### src/rtl/fphub_adder_pipe.sv
// Three-stage HUB floating-point add/sub with valid/ready flow; one op per cycle, whole pipe stalls
// while the output is held. Optional {invalid, overflow, underflow} flags port under FPHUB_ADDER_FLAGS_EN.
module fphub_adder_pipe #(
  parameter int M     = 23,
  parameter int E     = 8,
  parameter int TAG_W = 4
) (
  input  logic             clk,
  input  logic             rst,
  input  logic             in_valid,
  output logic             in_ready,
  input  logic [E+M:0]     X,
  input  logic [E+M:0]     Y,
  input  logic             op,
  input  logic [TAG_W-1:0] in_tag,
  output logic             out_valid,
  input  logic             out_ready,
  output logic [E+M:0]     Z,
  output logic [TAG_W-1:0] out_tag
`ifdef FPHUB_ADDER_FLAGS_EN
  ,
  output logic [2:0]       flags
`endif
);

  localparam int S  = M + 3;
  localparam int PW = $clog2(S);
  localparam logic [E-1:0] S_E  = E'(S);
  localparam logic [E+M:0] QNAN = {1'b0, {E{1'b1}}, 1'b1, {(M-1){1'b0}}};

  logic advance;
  logic v1_d, v2_d, v3_d, v1_q, v2_q, v3_q;

  logic             sx, sy, x_zero, y_zero, x_inf, y_inf, x_nan, y_nan, x_major;
  logic [E-1:0]     ex, ey, d;
  logic [M-1:0]     mx, my;
  logic [S-1:0]     sig_x, sig_y, min_raw;

  logic             sign1_d, sign1_q, sub1_d, sub1_q, spec1_d, spec1_q;
  logic [E-1:0]     exp1_d, exp1_q;
  logic [S-1:0]     maj1_d, maj1_q, min1_d, min1_q;
  logic [E+M:0]     specz1_d, specz1_q;
  logic [TAG_W-1:0] tag1_d, tag1_q;

  logic             sign2_d, sign2_q, spec2_d, spec2_q;
  logic [E-1:0]     exp2_d, exp2_q;
  logic [S-1:0]     sum2_d, sum2_q;
  logic [PW-1:0]    pos2_d, pos2_q;
  logic [E+M:0]     specz2_d, specz2_q;
  logic [TAG_W-1:0] tag2_d, tag2_q;

  logic [PW-1:0]    sh;
  logic [E+1:0]     exp_n;
  logic [M-1:0]     mant;
  logic [E+M:0]     z_d, z_q;
  logic [TAG_W-1:0] tag3_d, tag3_q;

`ifdef FPHUB_ADDER_FLAGS_EN
  logic       inval1_d, inval1_q, inval2_d, inval2_q;
  logic [2:0] flags_d, flags_q;
`endif

  assign advance   = out_ready | ~v3_q;
  assign in_ready  = advance;
  assign out_valid = v3_q;
  assign Z         = z_q;
  assign out_tag   = tag3_q;
`ifdef FPHUB_ADDER_FLAGS_EN
  assign flags     = flags_q;
`endif

  assign sx = X[E+M];
  assign sy = Y[E+M] ^ op;
  assign ex = X[E+M-1:M];
  assign ey = Y[E+M-1:M];
  assign mx = X[M-1:0];
  assign my = Y[M-1:0];

  always_comb begin
    v1_d = in_valid;
    v2_d = v1_q;
    v3_d = v2_q;
  end

  // Stage 1: classify, pick the major operand, align the minor one.
  always_comb begin
    x_zero  = (ex == '0);
    y_zero  = (ey == '0);
    x_inf   = (&ex) && (mx == '0);
    y_inf   = (&ey) && (my == '0);
    x_nan   = (&ex) && (mx != '0);
    y_nan   = (&ey) && (my != '0);
    x_major = (ex > ey) || ((ex == ey) && (mx >= my));
    sig_x   = {2'b01, mx, 1'b1};
    sig_y   = {2'b01, my, 1'b1};
    if (x_major) begin
      sign1_d = sx;
      exp1_d  = ex;
      maj1_d  = sig_x;
      min_raw = sig_y;
      d       = ex - ey;
    end else begin
      sign1_d = sy;
      exp1_d  = ey;
      maj1_d  = sig_y;
      min_raw = sig_x;
      d       = ey - ex;
    end
    min1_d   = (d >= S_E) ? '0 : (min_raw >> d);
    sub1_d   = sx ^ sy;
    tag1_d   = in_tag;
    spec1_d  = 1'b1;
    specz1_d = '0;
`ifdef FPHUB_ADDER_FLAGS_EN
    inval1_d = 1'b0;
`endif
    if (x_nan || y_nan) begin
      specz1_d = QNAN;
    end else if (x_inf && y_inf && (sx != sy)) begin
      specz1_d = QNAN;
`ifdef FPHUB_ADDER_FLAGS_EN
      inval1_d = 1'b1;
`endif
    end else if (x_inf) begin
      specz1_d = {sx, X[E+M-1:0]};
    end else if (y_inf) begin
      specz1_d = {sy, Y[E+M-1:0]};
    end else if (x_zero && y_zero) begin
      specz1_d = {sx & sy, {(E+M){1'b0}}};
    end else if (x_zero) begin
      specz1_d = {sy, Y[E+M-1:0]};
    end else if (y_zero) begin
      specz1_d = X;
    end else begin
      spec1_d = 1'b0;
    end
  end

  // Stage 2: add or subtract aligned significands and locate the leading one.
  always_comb begin
    sum2_d   = sub1_q ? (maj1_q - min1_q) : (maj1_q + min1_q);
    pos2_d   = '0;
    for (int i = 0; i < S; i++) begin
      if (sum2_d[i]) pos2_d = PW'(i);
    end
    sign2_d  = sign1_q;
    exp2_d   = exp1_q;
    spec2_d  = spec1_q;
    specz2_d = specz1_q;
    tag2_d   = tag1_q;
`ifdef FPHUB_ADDER_FLAGS_EN
    inval2_d = inval1_q;
`endif
  end

  // Stage 3: normalise, truncate (HUB rounding), saturate and pack.
  always_comb begin
    sh     = PW'(M + 1) - pos2_q;
    tag3_d = tag2_q;
    if (sum2_q[S-1]) begin
      exp_n = {2'b00, exp2_q} + (E+2)'(1);
      mant  = sum2_q[S-2:2];
    end else begin
      exp_n = {2'b00, exp2_q} - (E+2)'(sh);
      mant  = M'((sum2_q << sh) >> 1);
    end
`ifdef FPHUB_ADDER_FLAGS_EN
    flags_d = {inval2_q, 2'b00};
`endif
    if (spec2_q) begin
      z_d = specz2_q;
    end else if (sum2_q == '0) begin
      z_d = '0;
    end else if (!exp_n[E+1] && (exp_n[E] || (&exp_n[E-1:0]))) begin
      z_d = {sign2_q, {E{1'b1}}, {M{1'b0}}};
`ifdef FPHUB_ADDER_FLAGS_EN
      flags_d[1] = 1'b1;
`endif
    end else if (exp_n[E+1] || (exp_n == '0)) begin
      z_d = {sign2_q, {(E+M){1'b0}}};
`ifdef FPHUB_ADDER_FLAGS_EN
      flags_d[0] = 1'b1;
`endif
    end else begin
      z_d = {sign2_q, exp_n[E-1:0], mant};
    end
  end

  always_ff @(posedge clk) begin
    if (rst) begin
      v1_q    <= 1'b0;
      v2_q    <= 1'b0;
      v3_q    <= 1'b0;
      z_q     <= '0;
      tag3_q  <= '0;
`ifdef FPHUB_ADDER_FLAGS_EN
      flags_q <= '0;
`endif
    end else if (advance) begin
      v1_q    <= v1_d;
      v2_q    <= v2_d;
      v3_q    <= v3_d;
      z_q     <= z_d;
      tag3_q  <= tag3_d;
`ifdef FPHUB_ADDER_FLAGS_EN
      flags_q <= flags_d;
`endif
    end
  end

  always_ff @(posedge clk) begin
    if (advance) begin
      sign1_q  <= sign1_d;
      sub1_q   <= sub1_d;
      spec1_q  <= spec1_d;
      exp1_q   <= exp1_d;
      maj1_q   <= maj1_d;
      min1_q   <= min1_d;
      specz1_q <= specz1_d;
      tag1_q   <= tag1_d;
      sign2_q  <= sign2_d;
      spec2_q  <= spec2_d;
      exp2_q   <= exp2_d;
      sum2_q   <= sum2_d;
      pos2_q   <= pos2_d;
      specz2_q <= specz2_d;
      tag2_q   <= tag2_d;
`ifdef FPHUB_ADDER_FLAGS_EN
      inval1_q <= inval1_d;
      inval2_q <= inval2_d;
`endif
    end
  end

endmodule

### config.mk
export PLATFORM = ihp-sg13g2
export DESIGN_NAME = fphub_adder_pipe
export DESIGN_NICKNAME = d
export VERILOG_FILES = /design/src/rtl/fphub_adder_pipe.sv
export SDC_FILE = /design/constraint.sdc
export NUM_CORES = 1
export LEC_CHECK = 0
export ABC_AREA = 1
export BUFFER_PORTS_ARGS = -buffer_cell sg13g2_buf_2
export CORE_MARGIN = 20
export CORE_UTILIZATION = 63
export CTS_BUF_LIST = sg13g2_buf_4
export DETAILED_ROUTE_END_ITERATION = 10
export PLACE_DENSITY_LB_ADDON = 0.3
export SETUP_SLACK_MARGIN = 0.05
export SYNTH_ARGS = -nofsm -noshare
export SYNTH_HDL_FRONTEND = slang
export SYNTH_SLANG_ARGS = --single-unit
export TNS_END_PERCENT = 30
### constraint.sdc
create_clock -name clk -period 3.65 [get_ports clk]
set_input_delay 0.365 -clock clk [delete_from_list [all_inputs] [get_ports clk]]
set_output_delay 0.365 -clock clk [all_outputs]
set_load 0.05 [all_outputs]
---- After elaboration in Yosys (flattened, before gate mapping) ----
Index checks and enable logic that the tools add are counted.
word-level totals
  word-level logic and storage cells ...... 112
  register bits ........................... 215
  memories ................................ 0
  output and inout port bits .............. 38
  bits in writable memories ............... 0
  bits in read-only memories .............. 0
  input bits .............................. 73
  bits in latches ......................... 0
operators by class
  equal/unequal tests ..................... 2
  muxes and demuxes ....................... 42
  bitwise gates (word level) .............. 5
  reduce and logical (&&, ||, !) cells .... 29
  div/mod/pow operators ................... 0
  multiply operators ...................... 0
  add/sub/neg operators ................... 7
  shift-type cells ........................ 2
  $lt $le $gt $ge ......................... 3
operator list
  operator               number
  $mux W32               7
  $mux W5                14
  $mux W31               2
  $mux W24               2
  $logic_not A23 Y1      2
  $reduce_bool A23 Y1    2
  $mux W4                8
  $add A26 B26 Y26       1
  $logic_not A26 Y1      1
  $mux W26               1
  $shl A26 B5 Y24        1
  $shr A26 B8 Y26        1
  $sub A26 B26 Y26       1
  $reduce_and A8 Y1      3
  $ge A23 B23 Y1         1
  $mux W23               1
  $logic_not A8 Y1       2
  $mux W8                2
  $sub A8 B8 Y8          2
  $logic_not A10 Y1      1
  $mux W10               1
  $reduce_or A10 Y1      1
  $add A8 B1 Y9 const B  1
  $logic_and A1 B1 Y1    9
  other kinds (15)       23

---- Depth between registers and ports, before layout ----
Gate-level depths: netlist of run 1.
  depth after elaboration ................. 26
  depth in mapped cells ................... 38

---- Least setup slack after synthesis of run 1 ----
No wires, ideal clock.
  kind .................................... reg2reg
  start point ............................. register min1_q[1]
  end point ............................... register pos2_q[3]
  clock period less this slack ............ 2.626 ns
  stages on the path, launching flop included .. 30
  path slack .............................. 1.024 ns
  arrival time ............................ 2.506 ns
  path through ............................ dfrbpq_1 > buf_8 > nor2_2 > nand3_1 > nand2b_2 > nor2_2 > nand3_1 > nand2b_2 > nor4_2 > nand3_1 > nand2b_2 > nor3_2 > nand4_1 > nand2_2 > o21ai_1 > nor2_2 > nor2_2 > xor2_1 > nor2_2 > inv_1 > nand2_2 > nor2_2 > nand3_1 > nand2_2 > nand2_2 > nand2_2 > nand2_2 > nor2b_2 > nand3_1 > a21oi_2
on the way
  longest elaborated chain between the ends .. 23
  elaborated cells on any way between the ends .. 25
RTL lines
  element                                                      line  RTL
  start, declared                                              41    logic [S-1:0] maj1_d, maj1_q, min1_d, min1_q;
  start signal, assigned                                       218   min1_q <= min1_d;
  $add A26 B26 Y26 / $sub A26 B26 Y26 (equally long branches)  141   sum2_d = sub1_q ? (maj1_q - min1_q) : (maj1_q + min1_q);
  $mux W26 (*)                                                 141
  $mux W5 (13 in series)                                       144   if (sum2_d[i]) pos2_d = PW'(i);
  $mux W4 (8 in series)                                        144
  end signal, assigned                                         225   pos2_q <= pos2_d;
  end, declared                                                48    logic [PW-1:0] pos2_d, pos2_q;
Mark *: on every way between the ends. The rest lies on a longest branch, timed or not.
A chain may end at the register's enable or synchronous reset.

---- Final worst setup path of run 1 ----
  start point ............................. register pos2_q[0]
  end point ............................... register z_q[20] (netlist: Z[20])
on the way
  longest elaborated chain between the ends .. 9
  elaborated cells on any way between the ends .. 15
RTL lines
  element                                                        line      RTL
  $sub A5 B5 Y5 (*)                                              158       sh = PW'(M + 1) - pos2_q;
  $sub A8 B5 Y9                                                  164       exp_n = {2'b00, exp2_q} - (E+2)'(sh);
  $mux W10                                                       160       if (sum2_q[S-1]) begin
  $logic_not A10 Y1 / $reduce_and A8 Y1 (equally long branches)  179, 174
  $logic_or A1 B1 Y1 (on tied branches)                          179, 174
  $mux W31 / $logic_and A1 B1 Y1 (equally long branches)         179, 174
  $mux W31 (*)                                                   174       end else if (!exp_n[E+1] && (exp_n[E] || (&exp_n[E-1:0]))) begin
  $mux W32 (*)                                                   172       end else if (sum2_q == '0) begin
  $mux W32 (*)                                                   170       if (spec2_q) begin
  end signal, assigned                                           203       z_q <= z_d;
  end, declared                                                  55        logic [E+M:0] z_d, z_q;
Marks and branches as above.

==> reports/qor.yml, run 1 <==
cells_and_area:
  final_nets: 2567
  seq_area_um2: 10300
  drive_gt1_frac: 0.0868
  antenna_cells: 0
  final_cells: 2522
  multi_input_area_um2: 14200
  num-fill-cells: 2130
  area_growth_pct: 11.4
  fin_area_um2: 30400
placed_design:
  place_area_um2: 29500
  io_buffer_count: 110
  finalWeightedCongestion: 0.563
  dp_hpwl_um: 50600
  placed_cells: 2445
  dp_slack_ns: 0.291
logic_synthesis:
  syn_avg_cell_area_um2: 12.7
  post-synth-top-count-cell: "nand2_1"
  syn_area_um2: 27300
  synth.distinct_cells: 35
  yosys_register_bits: 211
  synth_common_cells: "nand2_1 (322), o21ai_1 (303), a21oi_1 (230), inv_1 (230), dfrbpq_1 (211)"
  syn_inst: 2145
  synth_area_leader_cell: "dfrbpq_1"
  synth.top_cell.area_share: 0.379
  yosysWarningCount: 1
  synth.area.top_cells: "dfrbpq_1 (38%), o21ai_1 (10%), nand2_1 (8.6%)"
  seq_area_frac_synth: 0.379
  synth-main-ff-cell: "dfrbpq_1"
hold_path:
  min_path_cells: 2
  min_to: "out_valid$_SDFFE_PP0P_"
  hold_class: "primary input to flop"
  min_from: "rst"
global_routing:
  overflow: 0
  grt_antenna_before_repair: 0
  grt_first_pass_wirelength_um: 95500
  grt.total_usage: 0.130
  grt_max_degree: 9
  grt_pass1_vias: 14700
sta:
  tns_ns: 0
  rsz0062_at_grt: "no"
  setup_violations: 0
  worst_slack_ns: 0.509
  hold_violations: 0
  relSlewSlack: 0.718
  fanout_violations: 0
  fin_skew_ns: 0.0323
  timing.final.max_slew_violations: 0
  post-route-period-util: 0.861
  worst_pin_slew_ns: 0.708
  period_needed_ns: 3.14
  clock.fmax_mhz: 318
floorplan:
  die_h_um: 248
  nWellTaps: 0
  placementRows: 54
  die-area_um2: 61500
  io_pins: 111
  die_width_um: 248
  placeableCoreArea_um2: 42400
  initial_utilization: 0.643
route:
  drcViolationCount: 0
  routedLengthmetal2_um: 29500
  vias_per_cell: 6.20
  wl_per_cell_um: 24.4
  top_layer: "Metal5"
  routed_wl_um: 61400
  routed-via-count: 15600
  dr_wl_metal4_um: 5340
  first_pass_iters: 5
  first_iter_violations: 1403
  ant_nets: 0
  wl_metal3_um: 26400
clock_network:
  clk_pin_slew_worst_paths_ns: 0.05
  clkSinkCount: 211
  htree_num_levels: 3
  ctsHoldBuffers: 0
  clock_path_buffers: 3
  root_buffer: "buf_4"
  numCtsBuffers: 47
  insertion_delay_ns: 0.39
  cts_tree: "built"
  cts_setup_buffers: 0
  cts_resized: 0
worst_setup_path:
  crit_type: "flop to flop"
  reg2reg_depth: 22
  worstPathArrival_ns: 3.39
  r2r-start: "pos2_q[0]$_SDFFCE_PP1P_"
  path_max_fanout: 8
  worstSetupEndpointType: "flop"
  required_ns: 3.89
  critPathLaunchType: "flop"
  reg2reg_to: "Z[20]$_SDFFE_PP0P_"
  rrSetupSlack_ns: 0.51
power_and_ir_drop:
  p_leak_nw: 886
  ir_drop_uv: 11800
  power.density_nw_per_um2: 305
run:
  max_cap_violations: 0
outcome:
  status: "finished clean"
[cells in the final DEF, fill, tap and decap left out, types with 14 or more instances in the layout]
cell type and instances:
nand2_1 322, o21ai_1 303, inv_1 248, a21oi_1 230
dfrbpq_1 211, tiehi 211, nor2_1 162, buf_1 156
buf_2 111, nand3_1 73, a22oi_1 68, nand2b_1 64
xnor2_1 51, buf_4 49, mux2_1 48, a21o_1 30
nor3_1 28, and2_1 23, nand2_2 23, nand4_1 21
nor4_1 20, nor2b_1 14
[state kept, by name (all words and copies together) (netlist names), 4 cells and up]
signal	count
tag2_q	4
sum2_q	26
pos2_q	5
specz1_q	32
Z	32
exp2_q	8
out_tag	4
exp1_q	8
specz2_q	32
tag1_q	4
min1_q	25
maj1_q	23
[per-layer routing]
layer   track usage  vias to the layer above
Metal5      0.00107                        -
Metal4      0.00944                       24
Metal3        0.199                      843
Metal2        0.327                     6997
Metal1            -                     7766
[power by group]
group | internal (W) | switching (W) | total (W)
sequential | 0.00367 | 0.000226 | 0.00389
clock | 0.000527 | 0.000599 | 0.00113
combinational | 0.00155 | 0.00271 | 0.00425
total | 0.00574 | 0.00353 | 0.00927
[final cells by class]
type                       instances  share of cell area
clock inverter                    28             0.00610
sequential                       211               0.340
clock buffer                      49              0.0234
inverter                         236              0.0428
multi-input combinational       1520               0.466
tie                              211              0.0504
timing repair buffer             267              0.0705
[cell families after synthesis]
logic type,share of synthesized area
buf+inv,0.101
other cells,0.000266
compound gates,0.223
xor+xnor,0.0341
flops,0.379
mux,0.0319
simple gates,0.231
[per-stage QoR]
| stage | util | total power, W | hold slack (ns) |
|---|---|---|---|
| 2_1_floorplan | - | 0.00712 | 0.267 |
| 5_1_grt | 0.716 | 0.00986 | 0.0637 |
| 3_3_place_gp | 0.695 | 0.00798 | 0.276 |
| 4_1_cts | 0.716 | 0.00922 | 0.0923 |
| 3_5_place_dp | 0.695 | 0.00811 | 0.278 |
| 6_report | 0.716 | 0.00927 | 0.114 |
[critical path, stage by stage (launching register included)]
cell and delay, ns:
dfrbpq_1 0.26, nor2_1 0.18, inv_1 0.10, nor2_1 0.12, inv_1 0.07, nand2_1 0.06
xnor2_1 0.36, xnor2_1 0.16, a21oi_1 0.13, o21ai_1 0.11, nor2_1 0.10, inv_1 0.05
nor2_1 0.06, inv_1 0.05, nor2_1 0.15, o21ai_1 0.12, and2_1 0.15, nor2_1 0.07
nand2_1 0.13, inv_1 0.17, buf_1 0.18, nand2_1 0.14, a21oi_1 0.10
[how the worst max path moves through the flow]
stage	from	end	slack, ns	depth (start not counted)
after detailed placement	Y[2]	min1_q[7]$_SDFFCE_PP0P_	0.29	36
after CTS	pos2_q[0]$_SDFFCE_PP1P_	Z[20]$_SDFFE_PP0P_	0.57	19
after floorplan	min1_q[1]$_SDFFCE_PP0P_	pos2_q[3]$_SDFFCE_PP1P_	1.02	29
final	pos2_q[0]$_SDFFCE_PP1P_	Z[20]$_SDFFE_PP0P_	0.51	22
after global placement	X[0]	min1_q[7]$_SDFFCE_PP0P_	0.38	35
after global routing	sub1_q$_DFFE_PP_	pos2_q[2]$_SDFFCE_PP0P_	0.21	35
Note: power is estimated with default switching activity, not from simulation.
==> run 2: changes to the inputs <==
==> constraint.sdc (replaced) <==
create_clock -name clk -period 3.65 [get_ports clk]
set_input_delay 0.5475 -clock clk [delete_from_list [all_inputs] [get_ports clk]]
set_output_delay 0.5475 -clock clk [all_outputs]
set_load 0.05 [all_outputs]
==> run 2 against run 1 <==
Final area is 0.13% lower. Maximum frequency about the same. First-iteration DRC count is 7.7% lower. Worst hold slack improved by 0.17 ns. Sequential share of layout area about the same. Sequential power about the same. Total power fell by 0.59%. Clock skew is 0.0089 ns lower. Clock power shrank 5%. Combinational power barely moved. Via count is 0.67% lower.
==> reports/qor.yml, run 2 (same netlist as run 1, synthesis figures left out) <==
outcome:
  status: "finished clean"  # unchanged
route:
  first_iter_violations: 1295  # was 1403
  top_layer: "Metal5"  # unchanged
  wl_per_cell_um: 24.6  # was 24.4 um
  wl_metal3_um: 26500  # was 26400 um
  ant_nets: 0  # unchanged
  drcViolationCount: 0  # unchanged
  first_pass_iters: 5  # unchanged
  routedLengthmetal2_um: 29700  # was 29500 um
  dr_wl_metal4_um: 5580  # was 5340 um
  vias_per_cell: 6.17  # was 6.20
  routed_wl_um: 61900  # was 61400 um
  routed-via-count: 15500  # was 15600
placed_design:
  dp_hpwl_um: 51000  # was 50600 um
  finalWeightedCongestion: 0.576  # was 0.563
  io_buffer_count: 110  # unchanged
  place_area_um2: 29500  # about the same
  placed_cells: 2451  # was 2445
floorplan:
  placementRows: 54  # unchanged
  die-area_um2: 61500  # unchanged
  nWellTaps: 0  # unchanged
  initial_utilization: 0.643  # unchanged
  io_pins: 111  # unchanged
  die_width_um: 248  # unchanged
  die_h_um: 248  # unchanged
  placeableCoreArea_um2: 42400  # unchanged
worst_setup_path:
  worstPathArrival_ns: 3.40  # was 3.39 ns
  worstSetupEndpointType: "flop"  # unchanged
  rrSetupSlack_ns: 0.51  # about the same
  path_max_fanout: 7  # was 8
  required_ns: 3.91  # was 3.89 ns
  crit_type: "flop to flop"  # unchanged
  r2r-start: "sub1_q$_DFFE_PP_"  # was pos2_q[0]$_SDFFCE_PP1P_
  critPathMaxStageDelay_ns: 0.28  # was 0.36 ns
  critPathLaunchType: "flop"  # unchanged
  cp_slowest_cell: "dfrbpq_1"  # was xnor2_1
  reg2reg_depth: 34  # was 22
  reg2reg_to: "pos2_q[0]$_SDFFCE_PP1P_"  # was Z[20]$_SDFFE_PP0P_
  critPathLaunch: "sub1_q$_DFFE_PP_"  # was pos2_q[0]$_SDFFCE_PP1P_
sta:
  tns_ns: 0  # unchanged
  period_needed_ns: 3.14  # about the same
  timing.final.max_slew_violations: 0  # unchanged
  rsz0062_at_grt: "no"  # unchanged
  clock.fmax_mhz: 318  # about the same
  fanout_violations: 0  # unchanged
  relSlewSlack: 0.719  # was 0.718
  hold_violations: 0  # unchanged
  fin_skew_ns: 0.0234  # was 0.0323 ns
  post-route-period-util: 0.860  # was 0.861
  worst_pin_slew_ns: 0.704  # was 0.708 ns
  setup_violations: 0  # unchanged
clock_network:
  cts_resized: 0  # unchanged
  clkSinkCount: 211  # unchanged
  cts_tree: "built"  # unchanged
  clock_path_buffers: 3  # unchanged
  cts_setup_buffers: 0  # unchanged
  clk_pin_slew_worst_paths_ns: 0.05  # about the same
  numCtsBuffers: 45  # was 47
  ctsHoldBuffers: 0  # unchanged
  insertion_delay_ns: 0.38  # was 0.39 ns
  root_buffer: "buf_4"  # unchanged
  htree_num_levels: 3  # unchanged
hold_path:
  min_path_cells: 2  # unchanged
  min_from: "out_tag[2]$_SDFFE_PP0P_"  # was rst
  min_to: "out_tag[2]$_SDFFE_PP0P_"  # was out_valid$_SDFFE_PP0P_
  hold_class: "flop to flop"  # was primary input to flop
power_and_ir_drop:
  p_sw_w: 0.00349  # was 0.00353 W
  power.density_nw_per_um2: 304  # was 305 nW/um2
  p_leak_nw: 892  # was 886 nW
  ir_drop_uv: 7610  # was 11800 uV
  clkPwrFrac: 0.117  # was 0.122
  p_sw_frac: 0.378  # was 0.381
  p_int_w: 0.00573  # was 0.00574 W
  comb_power_share: 0.462  # was 0.459
  seqPwrFrac: 0.421  # was 0.420
  total_power_w: 0.00922  # was 0.00927 W
cells_and_area:
  num-fill-cells: 2126  # was 2130
  final_common_cell: "nand2_1"  # unchanged
  drive_gt1_frac: 0.0847  # was 0.0868
  final_nets: 2571  # was 2567
  antenna_cells: 0  # unchanged
  layout_common_cells: "nand2_1 (322), o21ai_1 (303), inv_1 (242)"  # was nand2_1 (322), o21ai_1 (303), inv_1 (248)
  final_cells: 2516  # was 2522
  area_growth_pct: 11.2  # was 11.4%
  fin_area_um2: 30300  # was 30400 um2
global_routing:
  grt_first_pass_wirelength_um: 95600  # was 95500 um
  grt_max_degree: 9  # unchanged
  grt.total_usage: 0.131  # was 0.130
  overflow: 0  # unchanged
  grt_pass1_vias: 14500  # was 14700
  grt_antenna_before_repair: 0  # unchanged
run:
  max_cap_violations: 0  # unchanged
[run 2: worst max-delay path by stage]
stage,endpoint,cells after the start
6_report,pos2_q[0]$_SDFFCE_PP1P_,34
3_3_place_gp,min1_q[13]$_SDFFCE_PP0P_,25
3_5_place_dp,min1_q[4]$_SDFFCE_PP0P_,25
5_1_grt,Z[20]$_SDFFE_PP0P_,23
4_1_cts,Z[20]$_SDFFE_PP0P_,23
2_1_floorplan,min1_q[11]$_SDFFCE_PP0P_,35
[run 2: critical path, delay by kind of cell (launching register included)]
| kind | cells | cell delay, ns |
|---|---|---|
| simple gates | 28 | 2.16 |
| compound gates | 3 | 0.29 |
| flops | 1 | 0.28 |
| buf+inv | 2 | 0.21 |
| xor+xnor | 1 | 0.07 |
[run 2: metrics by stage]
stage / worst slack (ns) / hold WS (ns) / utilization
after floorplan: 0.881 / 0.267 / -
after global placement: 0.300 / 0.276 / 0.696
after detailed placement: 0.255 / 0.279 / 0.696
after CTS: 0.514 / 0.272 / 0.715
after global routing: 0.0849 / 0.256 / 0.715
final: 0.509 / 0.288 / 0.715
[run 2: cell type report]
| type | count | area [um2] | area share |
|---|---|---|---|
| clock buffer | 49 | 711 | 0.0235 |
| sequential | 211 | 10300 | 0.341 |
| clock inverter | 16 | 102 | 0.00335 |
| inverter | 236 | 1300 | 0.0428 |
| timing repair buffer | 273 | 2180 | 0.0720 |
| multi-input combinational | 1520 | 14200 | 0.467 |
| tie | 211 | 1530 | 0.0505 |
[run 2: routing by layer]
metal	global-route usage	vias to the layer above
Metal3	0.199	851
Metal2	0.330	6889
Metal4	0.00930	36
Metal5	0	-
Metal1	-	7749
[run 2: power by group through the flow]
stage	Clock (W)	Combinational, W	Sequential [W]
2_1_floorplan	0	0.00313	0.00398
3_3_place_gp	0	0.00408	0.00391
3_5_place_dp	0	0.00419	0.00392
4_1_cts	0.00107	0.00421	0.00389
5_1_grt	0.00117	0.00472	0.00392
6_report	0.00107	0.00426	0.00388
